The PDK used here is IHP SG13G2 with a modified .lib file: the timing, capacitance and power values were changed, while the .lef, .gds and wire RC files are unchanged. All results below are for the modified .lib, and differ from what the original PDK gives.

--- config.mk ---
export PLATFORM = ihp-sg13g2
export DESIGN_NAME = spi_reg_access
export DESIGN_NICKNAME = d
export VERILOG_FILES = /design/src/rtl/spi_reg_access_pkg.sv /design/src/rtl/spi_reg_access.sv
export SDC_FILE = /design/constraint.sdc
export NUM_CORES = 1
export LEC_CHECK = 0
export ABC_AREA = 1
export BUFFER_PORTS_ARGS = -buffer_cell sg13g2_buf_2
export CAP_MARGIN = 20
export CORE_ASPECT_RATIO = 1.5
export CORE_MARGIN = 17
export CORE_UTILIZATION = 30
export DETAILED_ROUTE_END_ITERATION = 7
export LIB_FILES = /design/modified/sg13g2_stdcell_typ_1p20V_25C.lib
export SETUP_SLACK_MARGIN = 0.3
export SYNTH_ARGS = -nofsm -noshare
export SYNTH_HDL_FRONTEND = slang
export SYNTH_SLANG_ARGS = --single-unit
--- constraint.sdc ---
create_clock -name clk_i -period 2.4 [get_ports clk_i]
set_input_delay 0.48 -clock clk_i [delete_from_list [all_inputs] [get_ports clk_i]]
set_output_delay 0.48 -clock clk_i [all_outputs]
set_load 0.01 [all_outputs]
--- src/rtl/spi_reg_access_pkg.sv ---
// -----------------------------------------------------------------------------
// spi_reg_access_pkg
// Shared definitions for the SPI register-access front end:
//   - FSM state encodings (plain localparams so older tools can consume them)
//   - frame length and field offset helpers, reused by whoever instantiates
//     the SPI master next to this block to size its length port.
// -----------------------------------------------------------------------------
package spi_reg_access_pkg;

    typedef logic [2:0] state_t;

    localparam state_t ST_IDLE     = 3'd0;
    localparam state_t ST_ISSUE    = 3'd1;
    localparam state_t ST_WAIT_RSP = 3'd2;
    localparam state_t ST_RESPOND  = 3'd3;
    localparam state_t ST_DRAIN    = 3'd4;

    // Number of bits that carry information in one frame: {rw, addr, data}.
    function automatic int frame_len(input int addr_width, input int data_width);
        return 1 + addr_width + data_width;
    endfunction

    // The frame is left-justified in the master word, so the rw bit is the
    // word MSB and the fields follow downwards; the low bits are padding.
    function automatic int rw_pos(input int max_len);
        return max_len - 1;
    endfunction

    function automatic int addr_lsb(input int addr_width, input int max_len);
        return max_len - 1 - addr_width;
    endfunction

    function automatic int data_lsb(input int addr_width, input int data_width,
                                    input int max_len);
        return max_len - 1 - addr_width - data_width;
    endfunction

endpackage

--- src/rtl/spi_reg_access.sv ---
// -----------------------------------------------------------------------------
// spi_reg_access
// Packs single register read/write requests into one SPI frame {rw, addr,
// data} for the quick_spi master, collects the master's read word and returns
// one response per request. A response timeout guarantees forward progress;
// after a timeout the late master word is drained and discarded.
//
// Ports
//   clk_i, rst_ni            clock, synchronous active-low reset
//   req_*                    request channel (valid/ready, read, addr, wdata)
//   rsp_*                    response channel (valid/ready, rdata, read, err)
//   busy_o                   high whenever the FSM is not idle
//   spi_wrdata_*             frame word handshake towards the master
//   spi_rddata_*             received word handshake from the master
//
// state     | meaning
// ----------+----------------------------------------------------------------
// IDLE      | ready for a request
// ISSUE     | frame offered to the master, waiting for wrdata handshake
// WAIT_RSP  | waiting for the master's received word, timeout running
// RESPOND   | response held until the requester consumes it
// DRAIN     | timed out earlier; swallow the master's late word
// -----------------------------------------------------------------------------
module spi_reg_access
    import spi_reg_access_pkg::*;
#(
    parameter int ADDR_WIDTH      = 6,
    parameter int DATA_WIDTH      = 8,
    parameter int MAX_DATA_LENGTH = 16,
    parameter bit READ_BIT_VALUE  = 1'b1,
    parameter int TIMEOUT_CYCLES  = 4096
) (
    input  logic                               clk_i,
    input  logic                               rst_ni,

    input  logic                               req_valid_i,
    output logic                               req_ready_o,
    input  logic                               req_read_i,
    input  logic [ADDR_WIDTH-1:0]              req_addr_i,
    input  logic [DATA_WIDTH-1:0]              req_wdata_i,

    output logic                               rsp_valid_o,
    input  logic                               rsp_ready_i,
    output logic [DATA_WIDTH-1:0]              rsp_rdata_o,
    output logic                               rsp_read_o,
    output logic                               rsp_err_o,

    output logic                               busy_o,

    output logic                               spi_wrdata_valid_o,
    input  logic                               spi_wrdata_ready_i,
    output logic [$clog2(MAX_DATA_LENGTH)-1:0] spi_wrdata_len_o,
    output logic [MAX_DATA_LENGTH-1:0]         spi_wrdata_o,
    input  logic                               spi_rddata_valid_i,
    output logic                               spi_rddata_ready_o,
    input  logic [MAX_DATA_LENGTH-1:0]         spi_rddata_i
);

    localparam int LEN_W     = $clog2(MAX_DATA_LENGTH);
    localparam int FRAME_LEN = frame_len(ADDR_WIDTH, DATA_WIDTH);
    localparam int RW_POS    = rw_pos(MAX_DATA_LENGTH);
    localparam int ADDR_LSB  = addr_lsb(ADDR_WIDTH, MAX_DATA_LENGTH);
    localparam int DATA_LSB  = data_lsb(ADDR_WIDTH, DATA_WIDTH, MAX_DATA_LENGTH);

    localparam logic [LEN_W-1:0] FRAME_LEN_W = LEN_W'(FRAME_LEN);

    // A zero timeout disables the check; keep the counter at least one bit
    // wide so the datapath stays well-formed in that case.
    localparam int CNT_W = (TIMEOUT_CYCLES > 0) ? $clog2(TIMEOUT_CYCLES + 1) : 1;
    localparam logic [CNT_W-1:0] CNT_LAST = CNT_W'((TIMEOUT_CYCLES > 0) ? TIMEOUT_CYCLES - 1 : 0);
    localparam logic [CNT_W-1:0] CNT_MAX  = '1;

    // The frame must fit strictly inside the master word.
    if (!(FRAME_LEN < MAX_DATA_LENGTH)) begin : g_frame_too_long
        $error("spi_reg_access: 1+ADDR_WIDTH+DATA_WIDTH must be < MAX_DATA_LENGTH");
    end

    state_t                    state_q,  state_d;
    logic                      read_q,   read_d;
    logic [MAX_DATA_LENGTH-1:0] frame_q, frame_d;
    logic [CNT_W-1:0]          cnt_q,    cnt_d;
    logic [DATA_WIDTH-1:0]     rdata_q,  rdata_d;
    logic                      err_q,    err_d;
    logic                      drain_q,  drain_d;

    always_comb begin
        state_d = state_q;
        read_d  = read_q;
        frame_d = frame_q;
        cnt_d   = cnt_q;
        rdata_d = rdata_q;
        err_d   = err_q;
        drain_d = drain_q;

        case (state_q)
            ST_IDLE: begin
                if (req_valid_i) begin
                    read_d  = req_read_i;
                    frame_d = '0;
                    frame_d[RW_POS] = req_read_i ? READ_BIT_VALUE : ~READ_BIT_VALUE;
                    frame_d[ADDR_LSB +: ADDR_WIDTH] = req_addr_i;
                    frame_d[DATA_LSB +: DATA_WIDTH] = req_read_i ? '0 : req_wdata_i;
                    state_d = ST_ISSUE;
                end
            end
            ST_ISSUE: begin
                if (spi_wrdata_ready_i) begin
                    cnt_d   = '0;
                    state_d = ST_WAIT_RSP;
                end
            end
            ST_WAIT_RSP: begin
                // Real data beats a coincident timeout.
                if (spi_rddata_valid_i) begin
                    rdata_d = read_q ? spi_rddata_i[DATA_WIDTH-1:0] : '0;
                    err_d   = 1'b0;
                    state_d = ST_RESPOND;
                end else if (TIMEOUT_CYCLES != 0 && cnt_q == CNT_LAST) begin
                    rdata_d = '0;
                    err_d   = 1'b1;
                    drain_d = 1'b1;
                    state_d = ST_RESPOND;
                end else if (cnt_q != CNT_MAX) begin
                    cnt_d = cnt_q + 1'b1;
                end
            end
            ST_RESPOND: begin
                if (rsp_ready_i) begin
                    state_d = drain_q ? ST_DRAIN : ST_IDLE;
                end
            end
            ST_DRAIN: begin
                if (spi_rddata_valid_i) begin
                    drain_d = 1'b0;
                    state_d = ST_IDLE;
                end
            end
            default: begin
                state_d = ST_IDLE;
            end
        endcase
    end

    always_ff @(posedge clk_i) begin
        if (!rst_ni) begin
            state_q <= ST_IDLE;
            read_q  <= 1'b0;
            frame_q <= '0;
            cnt_q   <= '0;
            rdata_q <= '0;
            err_q   <= 1'b0;
            drain_q <= 1'b0;
        end else begin
            state_q <= state_d;
            read_q  <= read_d;
            frame_q <= frame_d;
            cnt_q   <= cnt_d;
            rdata_q <= rdata_d;
            err_q   <= err_d;
            drain_q <= drain_d;
        end
    end

    assign req_ready_o        = (state_q == ST_IDLE);
    assign busy_o             = (state_q != ST_IDLE);
    assign spi_wrdata_valid_o = (state_q == ST_ISSUE);
    assign spi_wrdata_len_o   = FRAME_LEN_W;
    assign spi_wrdata_o       = frame_q;
    assign spi_rddata_ready_o = (state_q == ST_WAIT_RSP) || (state_q == ST_DRAIN);
    assign rsp_valid_o        = (state_q == ST_RESPOND);
    assign rsp_rdata_o        = rdata_q;
    assign rsp_read_o         = read_q;
    assign rsp_err_o          = err_q;

    // Only the low DATA_WIDTH bits of the received word carry read data.
    logic unused_rddata_hi;
    assign unused_rddata_hi = ^spi_rddata_i[MAX_DATA_LENGTH-1:DATA_WIDTH];

endmodule

--- ihp-sg13g2_excerpts/config.mk ---
# Some lines of ihp-sg13g2/config.mk
# A value set with ?= is a default, which the design's own settings replace.
export DONT_USE_CELLS += \
sg13g2_lgcp_1 \
sg13g2_sighold \
sg13g2_slgcp_1 \
sg13g2_dfrbp_2
export CORE_MARGIN ?= 17.5
export PLACE_DENSITY ?= 0.65
export MIN_ROUTING_LAYER    ?= Metal2
export MAX_ROUTING_LAYER    ?= Metal5
--- ihp-sg13g2_excerpts/tech.lef ---
# Some lines of ihp-sg13g2/lef/sg13g2_tech.lef
LAYER Metal1
  TYPE ROUTING ;
  DIRECTION HORIZONTAL ;
  PITCH 0.42 ;
  WIDTH 0.16 ;
END Metal1
LAYER Metal2
  TYPE ROUTING ;
  DIRECTION VERTICAL ;
  PITCH 0.48 ;
  WIDTH 0.20 ;
END Metal2
LAYER Metal3
  TYPE ROUTING ;
  DIRECTION HORIZONTAL ;
  PITCH 0.42 ;
  WIDTH 0.20 ;
END Metal3
LAYER Metal4
  TYPE ROUTING ;
  DIRECTION VERTICAL ;
  PITCH 0.48 ;
  WIDTH 0.20 ;
END Metal4
LAYER Metal5
  TYPE ROUTING ;
  DIRECTION HORIZONTAL ;
  PITCH 0.42 ;
  WIDTH 0.20 ;
END Metal5
# Some lines of ihp-sg13g2/lef/sg13g2_stdcell.lef
SITE CoreSite
  CLASS CORE ;
  SIZE 0.48 BY 3.78 ;
END CoreSite
--- ihp-sg13g2_excerpts/setRC.tcl ---
# Some lines of ihp-sg13g2/setRC.tcl
# kohm/um and pF/um, for estimates until the routed wires are extracted.
set_layer_rc -layer Metal2 -resistance 2.53519E-03 -capacitance 1.69121E-04
set_layer_rc -layer Metal3 -resistance 1.54329E-03 -capacitance 1.82832E-04
set_layer_rc -layer Metal4 -resistance 6.31424E-04 -capacitance 1.66454E-04
set_layer_rc -layer Metal5 -resistance 6.84051E-04 -capacitance 8.57431E-05
set_wire_rc -signal -resistance 2.07259E-03 -capacitance 1.73072E-04
set_wire_rc -clock -resistance 2.48603E-03 -capacitance 1.44812E-04
--- ihp-sg13g2_excerpts/modified/cells.lib ---
/* modified .lib: these are not the original PDK's values */
/* Excerpt of the modified library that the flow read. Cells: for some kinds of gate, the type with
   the most instances after synthesis of the first run. It also covers part of the worst setup path
   after synthesis of the first run. Some of that path's arcs have their delay table, with only the
   index points near the path's slews and loads. Further tables are examples, with their first few
   index points only. Everything else is left out. */
/* /design/modified/sg13g2_stdcell_typ_1p20V_25C.lib (modified) */
library (sg13g2_stdcell_typ_1p20V_25C) {
  delay_model : table_lookup;
  capacitive_load_unit (1,pf);
  leakage_power_unit : "1pW";
  time_unit : "1ns";
  voltage_unit : "1V";
  nom_voltage : 1.2;
  power_lut_template (POWER_7x7ds1) {
    variable_1 : input_transition_time;
    variable_2 : total_output_net_capacitance;
  }
  lu_table_template (TIMING_DELAY_7x7ds1) {
    variable_1 : input_net_transition;
    variable_2 : total_output_net_capacitance;
  }
  power_lut_template (passive_POWER_7x1ds1) {
    variable_1 : input_transition_time;
  }
  cell (sg13g2_a21oi_1) {
    area : 9.072;
    cell_leakage_power : 163.702;
    pin (Y) {
      direction : "output";
      function : "!((A1*A2)+B1)";
      timing () {
        related_pin : "A1";
        timing_sense : negative_unate;
        timing_type : combinational;
        cell_rise (TIMING_DELAY_7x7ds1) {
          index_1 ("0.0186, 0.0966");
          index_2 ("0.001, 0.0234, 0.039");
          values ( \
            "0.0835002, 0.318091, 0.47835", \
            "0.129313, 0.375868, 0.536882" \
          );
        }
      }
    }
    pin (A1) {
      direction : "input";
      capacitance : 0.00385782;
    }
    pin (A2) {
      direction : "input";
      capacitance : 0.00390335;
    }
    pin (B1) {
      direction : "input";
      capacitance : 0.00368421;
    }
  }
  cell (sg13g2_buf_1) {
    area : 7.2576;
    cell_leakage_power : 163.269;
    pin (X) {
      direction : "output";
      function : "A";
    }
    pin (A) {
      direction : "input";
      capacitance : 0.0026029;
    }
  }
  cell (sg13g2_buf_4) {
    area : 14.5152;
    pin (X) {
      direction : "output";
      function : "A";
      timing () {
        related_pin : "A";
        timing_sense : positive_unate;
        timing_type : combinational;
        cell_fall (TIMING_DELAY_7x7ds1) {
          index_1 ("0.0966, 0.174, 0.3294, 0.6408");
          index_2 ("0.001, 0.0936");
          values ( \
            "0.143777, 0.237679", \
            "0.179316, 0.276222", \
            "0.229887, 0.333769", \
            "0.296711, 0.414033" \
          );
        }
      }
    }
    pin (A) {
      direction : "input";
      capacitance : 0.00425747;
    }
  }
  cell (sg13g2_dfrbpq_1) {
    area : 48.9888;
    cell_leakage_power : 566.673;
    pin (Q) {
      direction : "output";
      function : "IQ";
      timing () {
        related_pin : "CLK";
        timing_sense : non_unate;
        timing_type : rising_edge;
        cell_rise (TIMING_DELAY_7x7ds1) {
          index_1 ("0.0186, 0.0966");
          index_2 ("0.0234, 0.039, 0.0648");
          values ( \
            "0.403232, 0.482067, 0.61287", \
            "0.472658, 0.551704, 0.681856" \
          );
        }
      }
    }
    pin (CLK) {
      direction : "input";
      capacitance : 0.00301895;
      internal_power () {
        rise_power (passive_POWER_7x1ds1) {
          index_1 ("0.0186, 0.0966, 0.174");
          values ( \
            "0.00740136, 0.00714254, 0.00716022" \
          );
        }
      }
    }
    pin (D) {
      direction : "input";
      capacitance : 0.00154739;
    }
    pin (RESET_B) {
      direction : "input";
      capacitance : 0.00554446;
    }
    ff (IQ,IQN) {
      clear : "RESET_B'";
      clocked_on : "CLK";
      next_state : "D";
    }
  }
  cell (sg13g2_inv_1) {
    area : 5.4432;
    cell_leakage_power : 51.0326;
    pin (Y) {
      direction : "output";
      function : "!(A)";
      timing () {
        related_pin : "A";
        timing_sense : negative_unate;
        timing_type : combinational;
        cell_rise (TIMING_DELAY_7x7ds1) {
          index_1 ("0.0186, 0.0966");
          index_2 ("0.001, 0.0234, 0.039");
          values ( \
            "0.0236494, 0.0976314, 0.147358", \
            "0.0458084, 0.146486, 0.198193" \
          );
        }
      }
      internal_power () {
        related_pin : "A";
        rise_power (POWER_7x7ds1) {
          index_1 ("0.0186, 0.0966");
          index_2 ("0.001, 0.0234");
          values ( \
            "0.000911022, 0.00117152", \
            "0.000910752, 0.00102651" \
          );
        }
      }
    }
    pin (A) {
      direction : "input";
      capacitance : 0.00401443;
    }
  }
  cell (sg13g2_nand2_1) {
    area : 7.2576;
    cell_leakage_power : 90.9951;
    pin (Y) {
      direction : "output";
      function : "!(A*B)";
      internal_power () {
        related_pin : "B";
        rise_power (POWER_7x7ds1) {
          index_1 ("0.0186, 0.0966, 0.174");
          index_2 ("0.001, 0.0234");
          values ( \
            "0.00151534, 0.00162995", \
            "0.00139683, 0.0015242", \
            "0.00148721, 0.0014763" \
          );
        }
      }
    }
    pin (A) {
      direction : "input";
      capacitance : 0.00366513;
    }
    pin (B) {
      direction : "input";
      capacitance : 0.00378221;
    }
  }
  cell (sg13g2_nand4_1) {
    area : 10.8864;
    pin (Y) {
      direction : "output";
      function : "!(A*B*C*D)";
      timing () {
        related_pin : "A";
        timing_sense : negative_unate;
        timing_type : combinational;
        cell_fall (TIMING_DELAY_7x7ds1) {
          index_1 ("0.0186, 0.0966, 0.174");
          index_2 ("0.001, 0.0234");
          values ( \
            "0.0708563, 0.2929", \
            "0.103272, 0.334181", \
            "0.126112, 0.375404" \
          );
        }
      }
    }
    pin (A) {
      direction : "input";
      capacitance : 0.00364621;
    }
    pin (B) {
      direction : "input";
      capacitance : 0.00382313;
    }
    pin (C) {
      direction : "input";
      capacitance : 0.00384692;
    }
    pin (D) {
      direction : "input";
      capacitance : 0.00380916;
    }
  }
  cell (sg13g2_nor2_1) {
    area : 7.2576;
    cell_leakage_power : 91.2159;
    pin (Y) {
      direction : "output";
      function : "!(A+B)";
      timing () {
        related_pin : "A";
        timing_sense : negative_unate;
        timing_type : combinational;
        cell_rise (TIMING_DELAY_7x7ds1) {
          index_1 ("0.0186, 0.0966, 0.174");
          index_2 ("0.001, 0.0234");
          values ( \
            "0.0566297, 0.233438", \
            "0.0885743, 0.275454", \
            "0.105932, 0.312115" \
          );
        }
      }
    }
    pin (A) {
      direction : "input";
      capacitance : 0.00343597;
    }
    pin (B) {
      direction : "input";
      capacitance : 0.00329854;
    }
  }
  cell (sg13g2_o21ai_1) {
    area : 9.072;
    cell_leakage_power : 110.177;
    pin (Y) {
      direction : "output";
      function : "!((A1+A2)*B1)";
      timing () {
        related_pin : "A1";
        timing_sense : negative_unate;
        timing_type : combinational;
        cell_rise (TIMING_DELAY_7x7ds1) {
          index_1 ("0.0186, 0.0966, 0.174");
          index_2 ("0.001, 0.0234");
          values ( \
            "0.0909044, 0.304133", \
            "0.129674, 0.348204", \
            "0.154882, 0.38592" \
          );
        }
      }
    }
    pin (A1) {
      direction : "input";
      capacitance : 0.00451788;
    }
    pin (A2) {
      direction : "input";
      capacitance : 0.0044764;
    }
    pin (B1) {
      direction : "input";
      capacitance : 0.0043009;
    }
  }
  cell (sg13g2_tiehi) {
    area : 7.2576;
    cell_leakage_power : 52.2595;
    pin (L_HI) {
      direction : "output";
      function : "1";
    }
  }
}
(results with the modified .lib)
Yosys cells after proc, flatten, opt, wreduce, memory -nomap -nowiden
Cells that the tools add are included.
- register bits: 42
- input bits: 37
- add/subtract/negate cells: 1
- equal/unequal tests: 15
- multiplexer cells: 23
- reduce and logical (&&, ||, !) cells: 11
- operators by type and width (kind ; number):
    two-way mux 13 bit ; 4
    two-way mux 8 bit ; 4
    one-hot mux 13 bit (2 select lines) ; 1
    two-way mux 3 bit ; 7
    one-hot mux 3 bit (5 select lines) ; 1
    adder 13 x 1 -> 13 bit, second input constant ; 1
    == test 13 x 12 -> 1 bit, second input constant ; 1
    != test 13 bit, second input constant ; 1
    != test 2 bit, second input constant ; 6
    AND reduction 5 bit ; 2
    == test 3 x 2 -> 1 bit, second input constant ; 2
    nonzero test 2 bit ; 3
    two-way mux 1 bit ; 5
    != test 2 x 1 -> 1 bit, second input constant ; 2
    AND reduction 2 bit ; 2
    AND reduction 4 bit ; 1
    == test 3 x 1 -> 1 bit, second input constant ; 1
    == test 3 bit, second input constant ; 1
    zero test 3 bit ; 1
    != test 3 bit, second input constant ; 1
    nonzero test 3 bit ; 1
    one-hot mux 1 bit (2 select lines) ; 1
    logical OR 1 bit ; 1

Longest topological paths before layout
Gate-level depths: netlist of the first run.
- depth in word-level cells: 5
- mapped depth: 12
- depth with buffers taken out: 12

Worst setup path before layout of the first run
No wires, ideal clock.
- path kind: register to register
- from: reg cnt_q[0]
- to: reg cnt_q[2]
- setup time: 227 ps
- arrival: 1916 ps
- data required time: 2173 ps
- path slack: 257 ps
- cell stages (with the launch flop): 12
- buffers on the path: 1
- cell sequence: dfrbpq_1 nand2_2 nor2b_2 nand4_1 nor2b_2 nand4_1 nor2b_2 nand3_1 buf_4 nand3_1 nand2_1 nor2_1
- word-level cells in the longest chain between the ends: 5
- RTL lines (item ; line ; RTL):
    from (decl) ; spi_reg_access.sv:81 ; logic [CNT_W-1:0] cnt_q, cnt_d;
    from (signal assigned) ; spi_reg_access.sv:157 ; cnt_q <= cnt_d;
    adder 13 x 1 -> 13 bit ; spi_reg_access.sv:124 ; cnt_d = cnt_q + 1'b1;
    two-way mux 13 bit ; spi_reg_access.sv:123 ; end else if (cnt_q != CNT_MAX) begin
    two-way mux 13 bit ; spi_reg_access.sv:118 ; end else if (TIMEOUT_CYCLES != 0 && cnt_q == CNT_LAST) begin
    two-way mux 13 bit ; spi_reg_access.sv:114 ; if (spi_rddata_valid_i) begin
    one-hot mux 13 bit (2 select lines) ; spi_reg_access.sv:95 ; case (state_q)
Parallel ways exist; a longest one is shown, timed or not. The select of a mux whose other input is x is not followed.
A chain may end at the register's enable or synchronous reset.

Final worst setup path of the first run
- from: reg cnt_q[0]
- to: reg cnt_q[6]
The elaborated chain is that of the path after synthesis.

Use of the excerpt's cells after synthesis of the first run
- instances and area (library cell ; number ; area (µm²)):
    nand2_1 ; 75 ; 544.3
    inv_1 ; 61 ; 332.0
    dfrbpq_1 ; 41 ; 2008.5
    nor2_1 ; 21 ; 152.4
    o21ai_1 ; 20 ; 181.4
    buf_1 ; 10 ; 72.6
    a21oi_1 ; 7 ; 63.5
    nand4_1 ; 5 ; 54.4
    buf_4 ; 4 ; 58.1
    tiehi ; 1 ; 7.3
    types not in the excerpt (13) ; 78 ; 760.2
    all cells ; 323 ; 4234.8

Slew, load and delay along the worst setup path after synthesis of the first run
No wires, ideal clock.
- path kind: register to register
- clock arrival at the launching flip-flop: 0.0000 ns
- arc by arc (library cell ; arc ; edge in and out ; input slew (ns) ; load (pF) ; cell delay (ns) ; output arrival (ns)):
    dfrbpq_1 ; CLK->Q ; rise->rise ; 0.0000 ; 0.0269 ; 0.4041 ; 0.4041
    nand2_2 ; A->Y ; rise->fall ; 0.2129 ; 0.0090 ; 0.1137 ; 0.5178
    nor2b_2 ; A->Y ; fall->rise ; 0.0864 ; 0.0076 ; 0.0948 ; 0.6126
    nand4_1 ; A->Y ; rise->fall ; 0.0828 ; 0.0090 ; 0.1796 ; 0.7922
    nor2b_2 ; A->Y ; fall->rise ; 0.1745 ; 0.0100 ; 0.1294 ; 0.9216
    nand4_1 ; A->Y ; rise->fall ; 0.1121 ; 0.0062 ; 0.1626 ; 1.0842
    nor2b_2 ; A->Y ; fall->rise ; 0.1450 ; 0.0185 ; 0.1632 ; 1.2474
    nand3_1 ; A->Y ; rise->fall ; 0.1492 ; 0.0147 ; 0.2216 ; 1.4690
    buf_4 ; A->X ; fall->fall ; 0.1958 ; 0.0362 ; 0.2236 ; 1.6926
    nand3_1 ; A->Y ; fall->rise ; 0.0692 ; 0.0071 ; 0.0766 ; 1.7692
    nand2_1 ; A->Y ; rise->fall ; 0.0734 ; 0.0035 ; 0.0718 ; 1.8411
    nor2_1 ; A->Y ; fall->rise ; 0.0526 ; 0.0015 ; 0.0749 ; 1.9160
- arrival: 1.9160 ns
- data required time: 2.1730 ns
- path slack: 0.2570 ns

(results with the modified .lib)
==> out/results.tsv, run 1 <==
stage	metric	value	unit
layout	nNetsFinal	516	
logic_synthesis	yosysUniqueCellTypes	23	
placed_design	gp_congestion	0.541	
layout	drive_gt1_share	22.5	%
critical_path	cpMaxStageDelayCell	dfrbpq_2	
critical_path	path_max_fanout	3	
die	io_pins	72	
routing	ant_nets	0	
timing	whs	0.475	ns
placed_design	port_buffers	58	
logic_synthesis	syn-instance-count	323	
grt	track_usage	5.35	%
grt	grt_first_pass_wirelength	13900	um
critical_path	critPathCaptureType	flop	
grt	antenna_found_initial	0	
timing	worst_slew_pin_slew	0.698	ns
cts	numCtsBuffers	9	
routing	firstDrtPassIters	4	
cts	root_buffer	buf_8	
placed_design	place_inst	436	
min_path	hold_class	in2reg	
logic_synthesis	yosys_warnings	1	
layout	diodes	0	
critical_path	crit_family	buffers and inverters	
cts	h-tree-depth	3	
die	die_h	180	um
timing	hold_violations	0	
layout	num-fill-cells	890	
placed_design	hpwlAfterDp	6690	um
run	cap_viol_max_count	0	
timing	fanout_violations	0	
grt	grt_pass1_vias	2274	
logic_synthesis	ys_ff_latch	41	
critical_path	crit_chain	nand2_2, nor2b_2, nand4_1, buf_1, buf_1, buf_1, buf_1, buf_1, buf_1, buf_1, buf_1, buf_1, nand3b_1, nand2b_1, inv_1, nor2_2	
timing	fin_ws	0.0398	ns
timing	skew	0.00189	ns
timing	clock.fmax	0.424	GHz
timing	fin_crit	2.36	ns
power_and_ir_drop	p_leak	476	nW
timing	tns	0	ns
logic_synthesis	synth.avg_cell_area	13.1	um^2
die	die_w	131	um
critical_path	crit_top_cell	buf_1	
cts	cts_buffer_depth	2	
routing	wire_per_inst	18.5	um
grt	grt-ovfl-total	0	
critical_path	reg2reg_slack	0.04	ns
layout	post-route-util	42.6	%
timing	post-route-period-util	98.3	%
timing	max-slew-margin-rel	72.2	%
die	core	13500	um^2
critical_path	required	2.46	ns
critical_path	crit_type	reg2reg	
die	die_area	23500	um^2
cts	cts_hold_buf	0	
die	well_tap_count	0	
layout	area_growth	35.9	%
routing	route.detailed.drc	0	
die	row_count	37	
layout	seq_area	2020	um^2
cts	cts_tree	done	
layout	fin_cells	484	
power_and_ir_drop	vdd_drop_max	6.65	mV
timing	drv_slew	0	
critical_path	worstPathArrival	2.42	ns
power_and_ir_drop	cellPowerDensity	332	nW/um^2
outcome	status	finished, final reports clean	
die	start_util	31.4	%
routing	drtIter0Drc	157	
grt	grt_max_degree	9	
critical_path	path_buf_inv	10	
timing	grt_setup_unrepaired	yes	
critical_path	crit_path_start_kind	flop	
routing	vias	2352	
cts	path_clk_slew	0.04	ns
routing	routed_via_density	4.86	
layout	multi_input_area	1760	um^2
routing	wl	8940	um
cts	clock_latency	0.28	ns
cts	cts_sinks	41	
critical_path	critical-path-max-stage-delay	0.37	ns
logic_synthesis	yosysSeqAreaShare	47.4	%
timing	final-setup-viol-count	0	
placed_design	pre_cts_slack	0.0389	ns
logic_synthesis	syn-cell-area	4230	um^2
[layer usage]
layer	wire (um)	part of all wire [%]	track usage, %
Metal2	5350	60	15.8
Metal3	3230	36	6.88
Metal4	366	4.1	0.124
Metal5	0	0	0
[final cells by class]
type	instances	share of cell area, %
flip-flops and latches	41	35.1
repair buffers	117	17.9
inverters	61	5.80
multi-input cells	203	30.6
clock buffers	16	4.79
tie cells	46	5.80
[flip-flops by register name, summed over array words and instances, names as in the netlist]
signal,count
rsp_read_o,1
drain_q,1
rsp_err_o,1
spi_wrdata_o,14
state_q,3
cnt_q,13
rsp_rdata_o,8
[path summary, 6_finish.rpt]
path	startpoint	end	cells past startpoint
setup / recovery	cnt_q[0]$_SDFFE_PN0P_	cnt_q[6]$_SDFFE_PN0P_	16
hold / removal	req_addr_i[1]	spi_wrdata_o[10]$_SDFFE_PN0P_	3
setup reg to reg	cnt_q[0]$_SDFFE_PN0P_	cnt_q[6]$_SDFFE_PN0P_	16
hold reg to reg	cnt_q[12]$_SDFFE_PN0P_	cnt_q[12]$_SDFFE_PN0P_	2
[tightest hold or removal path, stage by stage]
cell	delay, ns
buf_2	0.08
inv_1	0.04
a21oi_1	0.09
[metrics by stage]
| step | total power, W | cell area [um^2] |
|---|---|---|
| 2_1_floorplan | 0.00112 | 4560 |
| 3_3_place_gp | 0.00130 | 5160 |
| 3_5_place_dp | 0.00132 | 5160 |
| 4_1_cts | 0.00189 | 5640 |
| 5_1_grt | 0.00203 | 5750 |
| 6_report | 0.00191 | 5750 |
[synthesized netlist by cell type]
cell type / instances / share of area [%]
nand2_1: 75 / 13
inv_1: 61 / 7.8
dfrbpq_1: 41 / 47
nand3_1: 26 / 5.6
nor2_1: 21 / 3.6
o21ai_1: 20 / 4.3
nor2b_1: 15 / 3.2
nand2b_1: 11 / 2.4
buf_1: 10 / 1.7
nor3_1: 8 / 1.7
a21oi_1: 7 / 1.5
nand2_2: 5 / 1.3
nand4_1: 5 / 1.3
buf_4: 4 / 1.4
nor2b_2: 3 / 0.90
buf_2: 2 / 0.43
nand3b_1: 2 / 0.60
nor3_2: 2 / 0.77
a21oi_2: 1 / 0.34
a221oi_1: 1 / 0.34
nor2_2: 1 / 0.26
tiehi: 1 / 0.17
tielo: 1 / 0.17
[cells by family (layout without fill, tap and decap cells)]
| logic type | after synthesis | count (layout) | synth area share, % |
|---|---|---|---|
| buf+inv | 77 | 194 | 11.4 |
| compound gates | 29 | 29 | 6.47 |
| other cells | 2 | 46 | 0.343 |
| flops | 41 | 41 | 47.4 |
| simple gates | 174 | 174 | 34.4 |
[where the power goes]
part	total (W)	switching [W]	internal [W]
registers	0.000751	0.0000418	0.000710
clock network	0.000548	0.000202	0.000345
logic	0.000613	0.000376	0.000237
[repair_timing]
item                                    in CTS  in global routing
hold endpoints to repair                     0                  0
pin swaps                                    4                  7
endpoints found under the setup margin      37                 37
setup buffers                               26                  6
resized for setup                            7                 15
[layout by cell type, fill, tap and decap left out, types with 11 or more instances in the layout]
cell	count
tiehi	45
buf_2	69
nor2_1	18
o21ai_1	20
buf_8	12
nand3_1	26
buf_1	49
dfrbpq_1	36
nand2b_1	11
nand2_1	73
inv_1	60
nor2b_1	14
No activity file was read; power rests on OpenSTA's default activity.
==> run 2: changes to the inputs <==
==> constraint.sdc (replaced) <==
create_clock -name clk_i -period 2.8 [get_ports clk_i]
set_input_delay 0.56 -clock clk_i [delete_from_list [all_inputs] [get_ports clk_i]]
set_output_delay 0.56 -clock clk_i [all_outputs]
set_load 0.01 [all_outputs]
(results with the modified .lib)
==> out/results.tsv, run 2 (synthesis gave the netlist of run 1 again) <==
stage	metric	value	unit	change
die	core	13500	um^2	unchanged
timing	skew	0.00380	ns	was 0.00189 ns
cts	cts_hold_buf	0		unchanged
layout	nNetsFinal	491		was 516
routing	metal3_length	3090	um	was 3230 um
power_and_ir_drop	p_leak	486	nW	was 476 nW
grt	antenna_found_initial	0		unchanged
routing	drtIter0Drc	128		was 157
critical_path	crit_family	simple AND/OR/NAND/NOR gates		was buffers and inverters
grt	grt_max_degree	9		unchanged
die	die_area	23500	um^2	unchanged
routing	dr_wl_metal4	312	um	was 366 um
timing	fin_crit	2.43	ns	was 2.36 ns
layout	area_growth	30.5	%	was 35.9%
timing	fanout_violations	0		unchanged
run	cap_viol_max_count	0		unchanged
placed_design	port_buffers	58		unchanged
die	start_util	31.4	%	unchanged
cts	cts_tree	done		unchanged
routing	firstDrtPassIters	4		unchanged
routing	dr.max_layer_used	Metal5		was Metal4
die	die_h	180	um	unchanged
layout	post-route-util	41.0	%	was 42.6%
timing	tns	0	ns	unchanged
die	die_w	131	um	unchanged
grt	track_usage	4.92	%	was 5.35%
grt	grt_pass1_vias	2110		was 2274
timing	worst_slew_pin_slew	0.625	ns	was 0.698 ns
critical_path	crit_top_cell	nor2b_2		was buf_1
placed_design	hpwlAfterDp	6470	um	was 6690 um
layout	num-fill-cells	905		was 890
cts	h-tree-depth	3		unchanged
routing	wl	8300	um	was 8940 um
layout	diodes	0		unchanged
critical_path	required	2.83	ns	was 2.46 ns
die	io_pins	72		unchanged
critical_path	crit_path_start_kind	flop		unchanged
critical_path	crit_type	reg2reg		unchanged
critical_path	critical-path-max-stage-delay	0.38	ns	was 0.37 ns
cts	root_buffer	buf_8		unchanged
cts	cts_buffer_depth	2		unchanged
timing	whs	0.564	ns	was 0.475 ns
routing	routed_via_density	4.83		was 4.86
critical_path	path_max_fanout	8		was 3
timing	hold_violations	0		unchanged
die	row_count	37		unchanged
critical_path	cpMaxStageDelayCell	dfrbpq_2		unchanged
routing	drt-metal2-wl	4900	um	was 5350 um
timing	grt_setup_unrepaired	yes		unchanged
power_and_ir_drop	vdd_drop_max	3.41	mV	was 6.65 mV
cts	cts_sinks	41		unchanged
timing	drv_slew	0		unchanged
layout	mostFrequentLayoutCell	nand2_1		unchanged
routing	wire_per_inst	18.1	um	was 18.5 um
routing	ant_nets	0		unchanged
grt	grt-ovfl-total	0		unchanged
grt	grt_first_pass_wirelength	12800	um	was 13900 um
routing	route.detailed.drc	0		unchanged
placed_design	gp_congestion	0.531		was 0.541
die	well_tap_count	0		unchanged
layout	largest_reg_flops	14		unchanged
cts	clock_latency	0.27	ns	was 0.28 ns
cts	numCtsBuffers	9		unchanged
power_and_ir_drop	cellPowerDensity	288	nW/um^2	was 332 nW/um^2
critical_path	path_buf_inv	3		was 10
power_and_ir_drop	power.total	0.00159	W	was 0.00191 W
min_path	hold_class	in2reg		unchanged
layout	final_cell_mix	nand2_1 (73), buf_2 (67), inv_1 (61)		was nand2_1 (73), buf_2 (69), inv_1 (60)
critical_path	critPathCaptureType	flop		unchanged
critical_path	worstPathArrival	2.46	ns	was 2.42 ns
layout	drive_gt1_share	21.6	%	was 22.5%
critical_path	crit_chain	nand2_2, nor2b_2, nand4_1, nor2b_2, nand4_1, nor2b_2, buf_2, nand3_1, buf_4, buf_8, nand3_1, nand2_1, nor2_1		was nand2_2, nor2b_2, nand4_1, buf_1, buf_1, buf_1, buf_1, buf_1, buf_1, buf_1, buf_1, buf_1, nand3b_1, nand2b_1, inv_1, nor2_2
cts	path_clk_slew	0.05	ns	was 0.04 ns
timing	max-slew-margin-rel	75.1	%	was 72.2%
timing	post-route-period-util	86.8	%	was 98.3%
timing	clock.fmax	0.412	GHz	was 0.424 GHz
outcome	status	finished, final reports clean		unchanged
routing	vias	2216		was 2352
timing	final-setup-viol-count	0		unchanged
==> run 2: cell count changes in the layout (fill, tap and decap cells not counted) <==
cell	delta
buf_1	-21
buf_2	-2
dfrbpq_1	+2
dfrbpq_2	-2
nor2_1	+2
nor2_2	-2
buf_4	-1
buf_8	-1
inv_1	+1
inv_2	-1
nor2b_1	+1
nor2b_2	-1
==> run 2: report_power, final <==
| part | switching [W] | internal, W |
|---|---|---|
| sequential | 0.0000347 | 0.000607 |
| clock | 0.000170 | 0.000296 |
| combinational | 0.000306 | 0.000180 |
| total | 0.000511 | 0.00108 |
==> run 2: final timing paths <==
kind         slack [ns]  cells after the start                   start                       endpoint
max                0.37                     13   cnt_q[0]$_SDFFE_PN0P_          cnt_q[2]$_SDFFE_PN0P_
min                0.56                      3           req_addr_i[3]  spi_wrdata_o[12]$_SDFFE_PN0P_
max reg2reg        0.37                     13   cnt_q[0]$_SDFFE_PN0P_          cnt_q[2]$_SDFFE_PN0P_
min reg2reg        0.57                      2  cnt_q[12]$_SDFFE_PN0P_         cnt_q[12]$_SDFFE_PN0P_
==> run 2: repair_timing <==
| item | CTS | global route |
|---|---|---|
| setup buffers | 6 | 13 |
| setup endpoints to repair | 21 | 25 |
| resized for setup | 2 | 9 |
| pin swaps | 5 | 10 |
==> run 2: through the flow <==
stage	cell area, um^2	instances	setup slack [ns]
floorplan	4550	367	0.657
global placement	5050	424	0.229
detailed placement	5050	424	0.169
CTS	5390	446	0.299
global route	5530	459	0.113
finish	5530	459	0.370
==> run 2: metal layers <==
metal   global-route usage [%]  vias up
Metal2                    14.2      923
Metal4                       0        2
Metal5                       0        -
Metal3                    6.62       53
Metal1                       -     1238
==> run 2: cell type report <==
cell class                 instances  area [um^2]  share of cell area (%)
clock buffer                      16          276                    4.99
inverter                          61          332                    6.01
multi-input combinational        203         1750                    31.6
sequential                        41         2010                    36.4
tie                               46          334                    6.04
timing repair buffer              92          824                    14.9
==> run 2: tightest hold or removal path: cells and delay by family <==
kind	cells	cell delay, ns
buffers and inverters	2	0.12
AOI/OAI and AO/OA	1	0.09
==> run 3: changes to the inputs <==
--- a/config.mk
+++ b/config.mk
@@ -11,8 +11,10 @@
 export CORE_ASPECT_RATIO = 1.5
 export CORE_MARGIN = 17
 export CORE_UTILIZATION = 30
+export CTS_CLUSTER_DIAMETER = 150
 export DETAILED_ROUTE_END_ITERATION = 7
 export LIB_FILES = /design/modified/sg13g2_stdcell_typ_1p20V_25C.lib
+export PLACE_DENSITY = 0.51
 export SETUP_SLACK_MARGIN = 0.3
 export SYNTH_ARGS = -nofsm -noshare
 export SYNTH_HDL_FRONTEND = slang
(results with the modified .lib)
==> out/results.tsv, run 3 (synthesis gave the netlist of run 1 again) <==
stage	metric	value	unit	change
timing	clock.fmax	0.420	GHz	was 0.412 GHz
layout	multi_input_area	1750	um^2	about the same
die	well_tap_count	0		unchanged
placed_design	hpwlAfterDp	6750	um	was 6470 um
critical_path	worstSetupEndpoint	state_q[2]$_SDFFE_PN0P_		was cnt_q[2]$_SDFFE_PN0P_
layout	largest_reg_flops	14		unchanged
power_and_ir_drop	p_leak	482	nW	was 486 nW
critical_path	startpoint	cnt_q[0]$_SDFFE_PN0P_		unchanged
run	cap_viol_max_count	0		unchanged
timing	max-slew-margin-rel	72.6	%	was 75.1%
critical_path	reg2reg_from	cnt_q[0]$_SDFFE_PN0P_		unchanged
layout	nNetsFinal	494		was 491
grt	grt_first_pass_wirelength	13300	um	was 12800 um
min_path	hold_class	reg2reg		was in2reg
die	die_area	23500	um^2	unchanged
cts	clock_latency	0.28	ns	was 0.27 ns
critical_path	crit_chain	nand3_1, nor3_2, nand4_1, nor3_2, nand4_1, nand2_2, buf_1, nand3_1, nand2_1, nor2b_2		was nand2_2, nor2b_2, nand4_1, nor2b_2, nand4_1, nor2b_2, buf_2, nand3_1, buf_4, buf_8, nand3_1, nand2_1, nor2_1
critical_path	crit_path_start_kind	flop		unchanged
die	die_w	131	um	unchanged
timing	skew	0.00415	ns	was 0.00380 ns
timing	grt_setup_unrepaired	yes		unchanged
routing	wire_per_inst	18.6	um	was 18.1 um
cts	cts_tree	done		unchanged
min_path	hold_start	cnt_q[12]$_SDFFE_PN0P_		was req_addr_i[3]
cts	h-tree-depth	3		unchanged
grt	grt_pass1_vias	2153		was 2110
timing	fin_crit	2.38	ns	was 2.43 ns
placed_design	gp_congestion	0.518		was 0.531
layout	mostFrequentLayoutCell	nand2_1		unchanged
critical_path	critPathCaptureType	flop		unchanged
die	core	13500	um^2	unchanged
grt	grt-ovfl-total	0		unchanged
die	row_count	37		unchanged
layout	seq_area	2010	um^2	unchanged
grt	grt_max_degree	9		unchanged
timing	fanout_violations	0		unchanged
critical_path	r2r_end	state_q[2]$_SDFFE_PN0P_		was cnt_q[2]$_SDFFE_PN0P_
routing	routed_via_density	4.64		was 4.83
layout	diodes	0		unchanged
die	io_pins	72		unchanged
critical_path	r2r_cells	10		was 13
timing	drv_slew	0		unchanged
power_and_ir_drop	vdd_drop_max	4.46	mV	was 3.41 mV
cts	cts_buffer_depth	2		unchanged
critical_path	crit_family	simple AND/OR/NAND/NOR gates		unchanged
timing	hold_violations	0		unchanged
timing	final-setup-viol-count	0		unchanged
outcome	status	finished, final reports clean		unchanged
cts	root_buffer	buf_8		unchanged
layout	final_cell_mix	nand2_1 (73), buf_2 (69), inv_1 (61)		was nand2_1 (73), buf_2 (67), inv_1 (61)
grt	track_usage	5.15	%	was 4.92%
routing	route.detailed.drc	0		unchanged
placed_design	port_buffers	58		unchanged
layout	num-fill-cells	911		was 905
timing	worst_slew_pin_slew	0.686	ns	was 0.625 ns
routing	ant_nets	0		unchanged
routing	wl	8600	um	was 8300 um
critical_path	reg2reg_slack	0.42	ns	was 0.37 ns
critical_path	cpMaxStageDelayCell	dfrbpq_2		unchanged
cts	cts_hold_buf	0		unchanged
power_and_ir_drop	cellPowerDensity	293	nW/um^2	was 288 nW/um^2
routing	firstDrtPassIters	4		unchanged
placed_design	place_inst	427		was 424
layout	drive_gt1_share	21.4	%	was 21.6%
critical_path	crit_cells	10		was 13
critical_path	crit_type	reg2reg		unchanged
layout	fin_cells	462		was 459
critical_path	critical-path-max-stage-delay	0.38	ns	about the same
cts	numCtsBuffers	9		unchanged
die	die_h	180	um	unchanged
critical_path	path_max_fanout	4		was 8
routing	vias	2145		was 2216
critical_path	worstPathArrival	2.46	ns	about the same
grt	antenna_found_initial	0		unchanged
timing	post-route-period-util	85.1	%	was 86.8%
cts	cts_sinks	41		unchanged
die	start_util	31.4	%	unchanged
timing	tns	0	ns	unchanged
critical_path	path_buf_inv	1		was 3
layout	area_growth	30.3	%	was 30.5%
cts	path_clk_slew	0.05	ns	about the same
routing	drtIter0Drc	120		was 128
critical_path	required	2.87	ns	was 2.83 ns
-- run 3: cell count changes in the layout (fill, tap and decap cells not counted) --
cell / delta
buf_1: +3
buf_2: +2
buf_8: -2
nor2b_1: -2
nor2b_2: +2
nor2_1: +1
nor2_2: -1
nor3_1: +1
nor3_2: -1
-- run 3: cell type report --
class,instances,area share (%)
flip-flops and latches,41,36.5
multi-input cells,203,31.6
repair buffers,95,14.8
tie cells,46,6.05
inverters,61,6.02
clock buffers,16,5.00
-- run 3: metal layers --
metal / GRT usage (%) / vias up / routed length (um)
Metal1: - / 1249 / -
Metal4: 0 / 0 / 123
Metal3: 7.14 / 28 / 3350
Metal2: 14.6 / 868 / 5120
Metal5: 0 / - / 0
-- run 3: what timing repair did --
action	4_1_cts	5_1_grt
setup endpoints to repair	13	27
pin swaps	4	5
cloned	0	0
resized for setup	2	10
setup buffers	4	15
-- run 3: worst register-to-register path, stage by stage, from the launching register on --
cell and delay [ns]:
dfrbpq_2 0.38, nand3_1 0.18, nor3_2 0.22, nand4_1 0.28, nor3_2 0.24, nand4_1 0.30
nand2_2 0.15, buf_1 0.15, nand3_1 0.10, nand2_1 0.11, nor2b_2 0.06
-- run 3: metrics by stage --
| stage | setup WS (ns) | cell area, um^2 | hold WS, ns | total power, W | utilization, % |
|---|---|---|---|---|---|
| after floorplan | 0.657 | 4550 | 0.486 | 0.000956 | - |
| after global placement | 0.191 | 5060 | 0.509 | 0.00113 | 37.5 |
| after detailed placement | 0.163 | 5060 | 0.511 | 0.00113 | 37.5 |
| after CTS | 0.307 | 5380 | 0.536 | 0.00161 | 39.9 |
| after global routing | 0.220 | 5520 | 0.551 | 0.00173 | 40.9 |
| final | 0.417 | 5520 | 0.538 | 0.00162 | 40.9 |
-- run 3: power by group --
| part | switching (W) | internal, W | total (W) |
|---|---|---|---|
| registers | 0.0000365 | 0.000607 | 0.000643 |
| clock network | 0.000176 | 0.000296 | 0.000472 |
| logic | 0.000313 | 0.000187 | 0.000500 |
-- run 3: how the worst min path moves through the flow --
stage	endpoint	slack (ns)	cells past startpoint
after floorplan	cnt_q[12]$_SDFFE_PN0P_	0.49	2
after global placement	cnt_q[12]$_SDFFE_PN0P_	0.51	2
after detailed placement	cnt_q[12]$_SDFFE_PN0P_	0.51	2
after CTS	cnt_q[12]$_SDFFE_PN0P_	0.54	2
after global routing	spi_wrdata_o[10]$_SDFFE_PN0P_	0.55	3
final	cnt_q[12]$_SDFFE_PN0P_	0.54	2
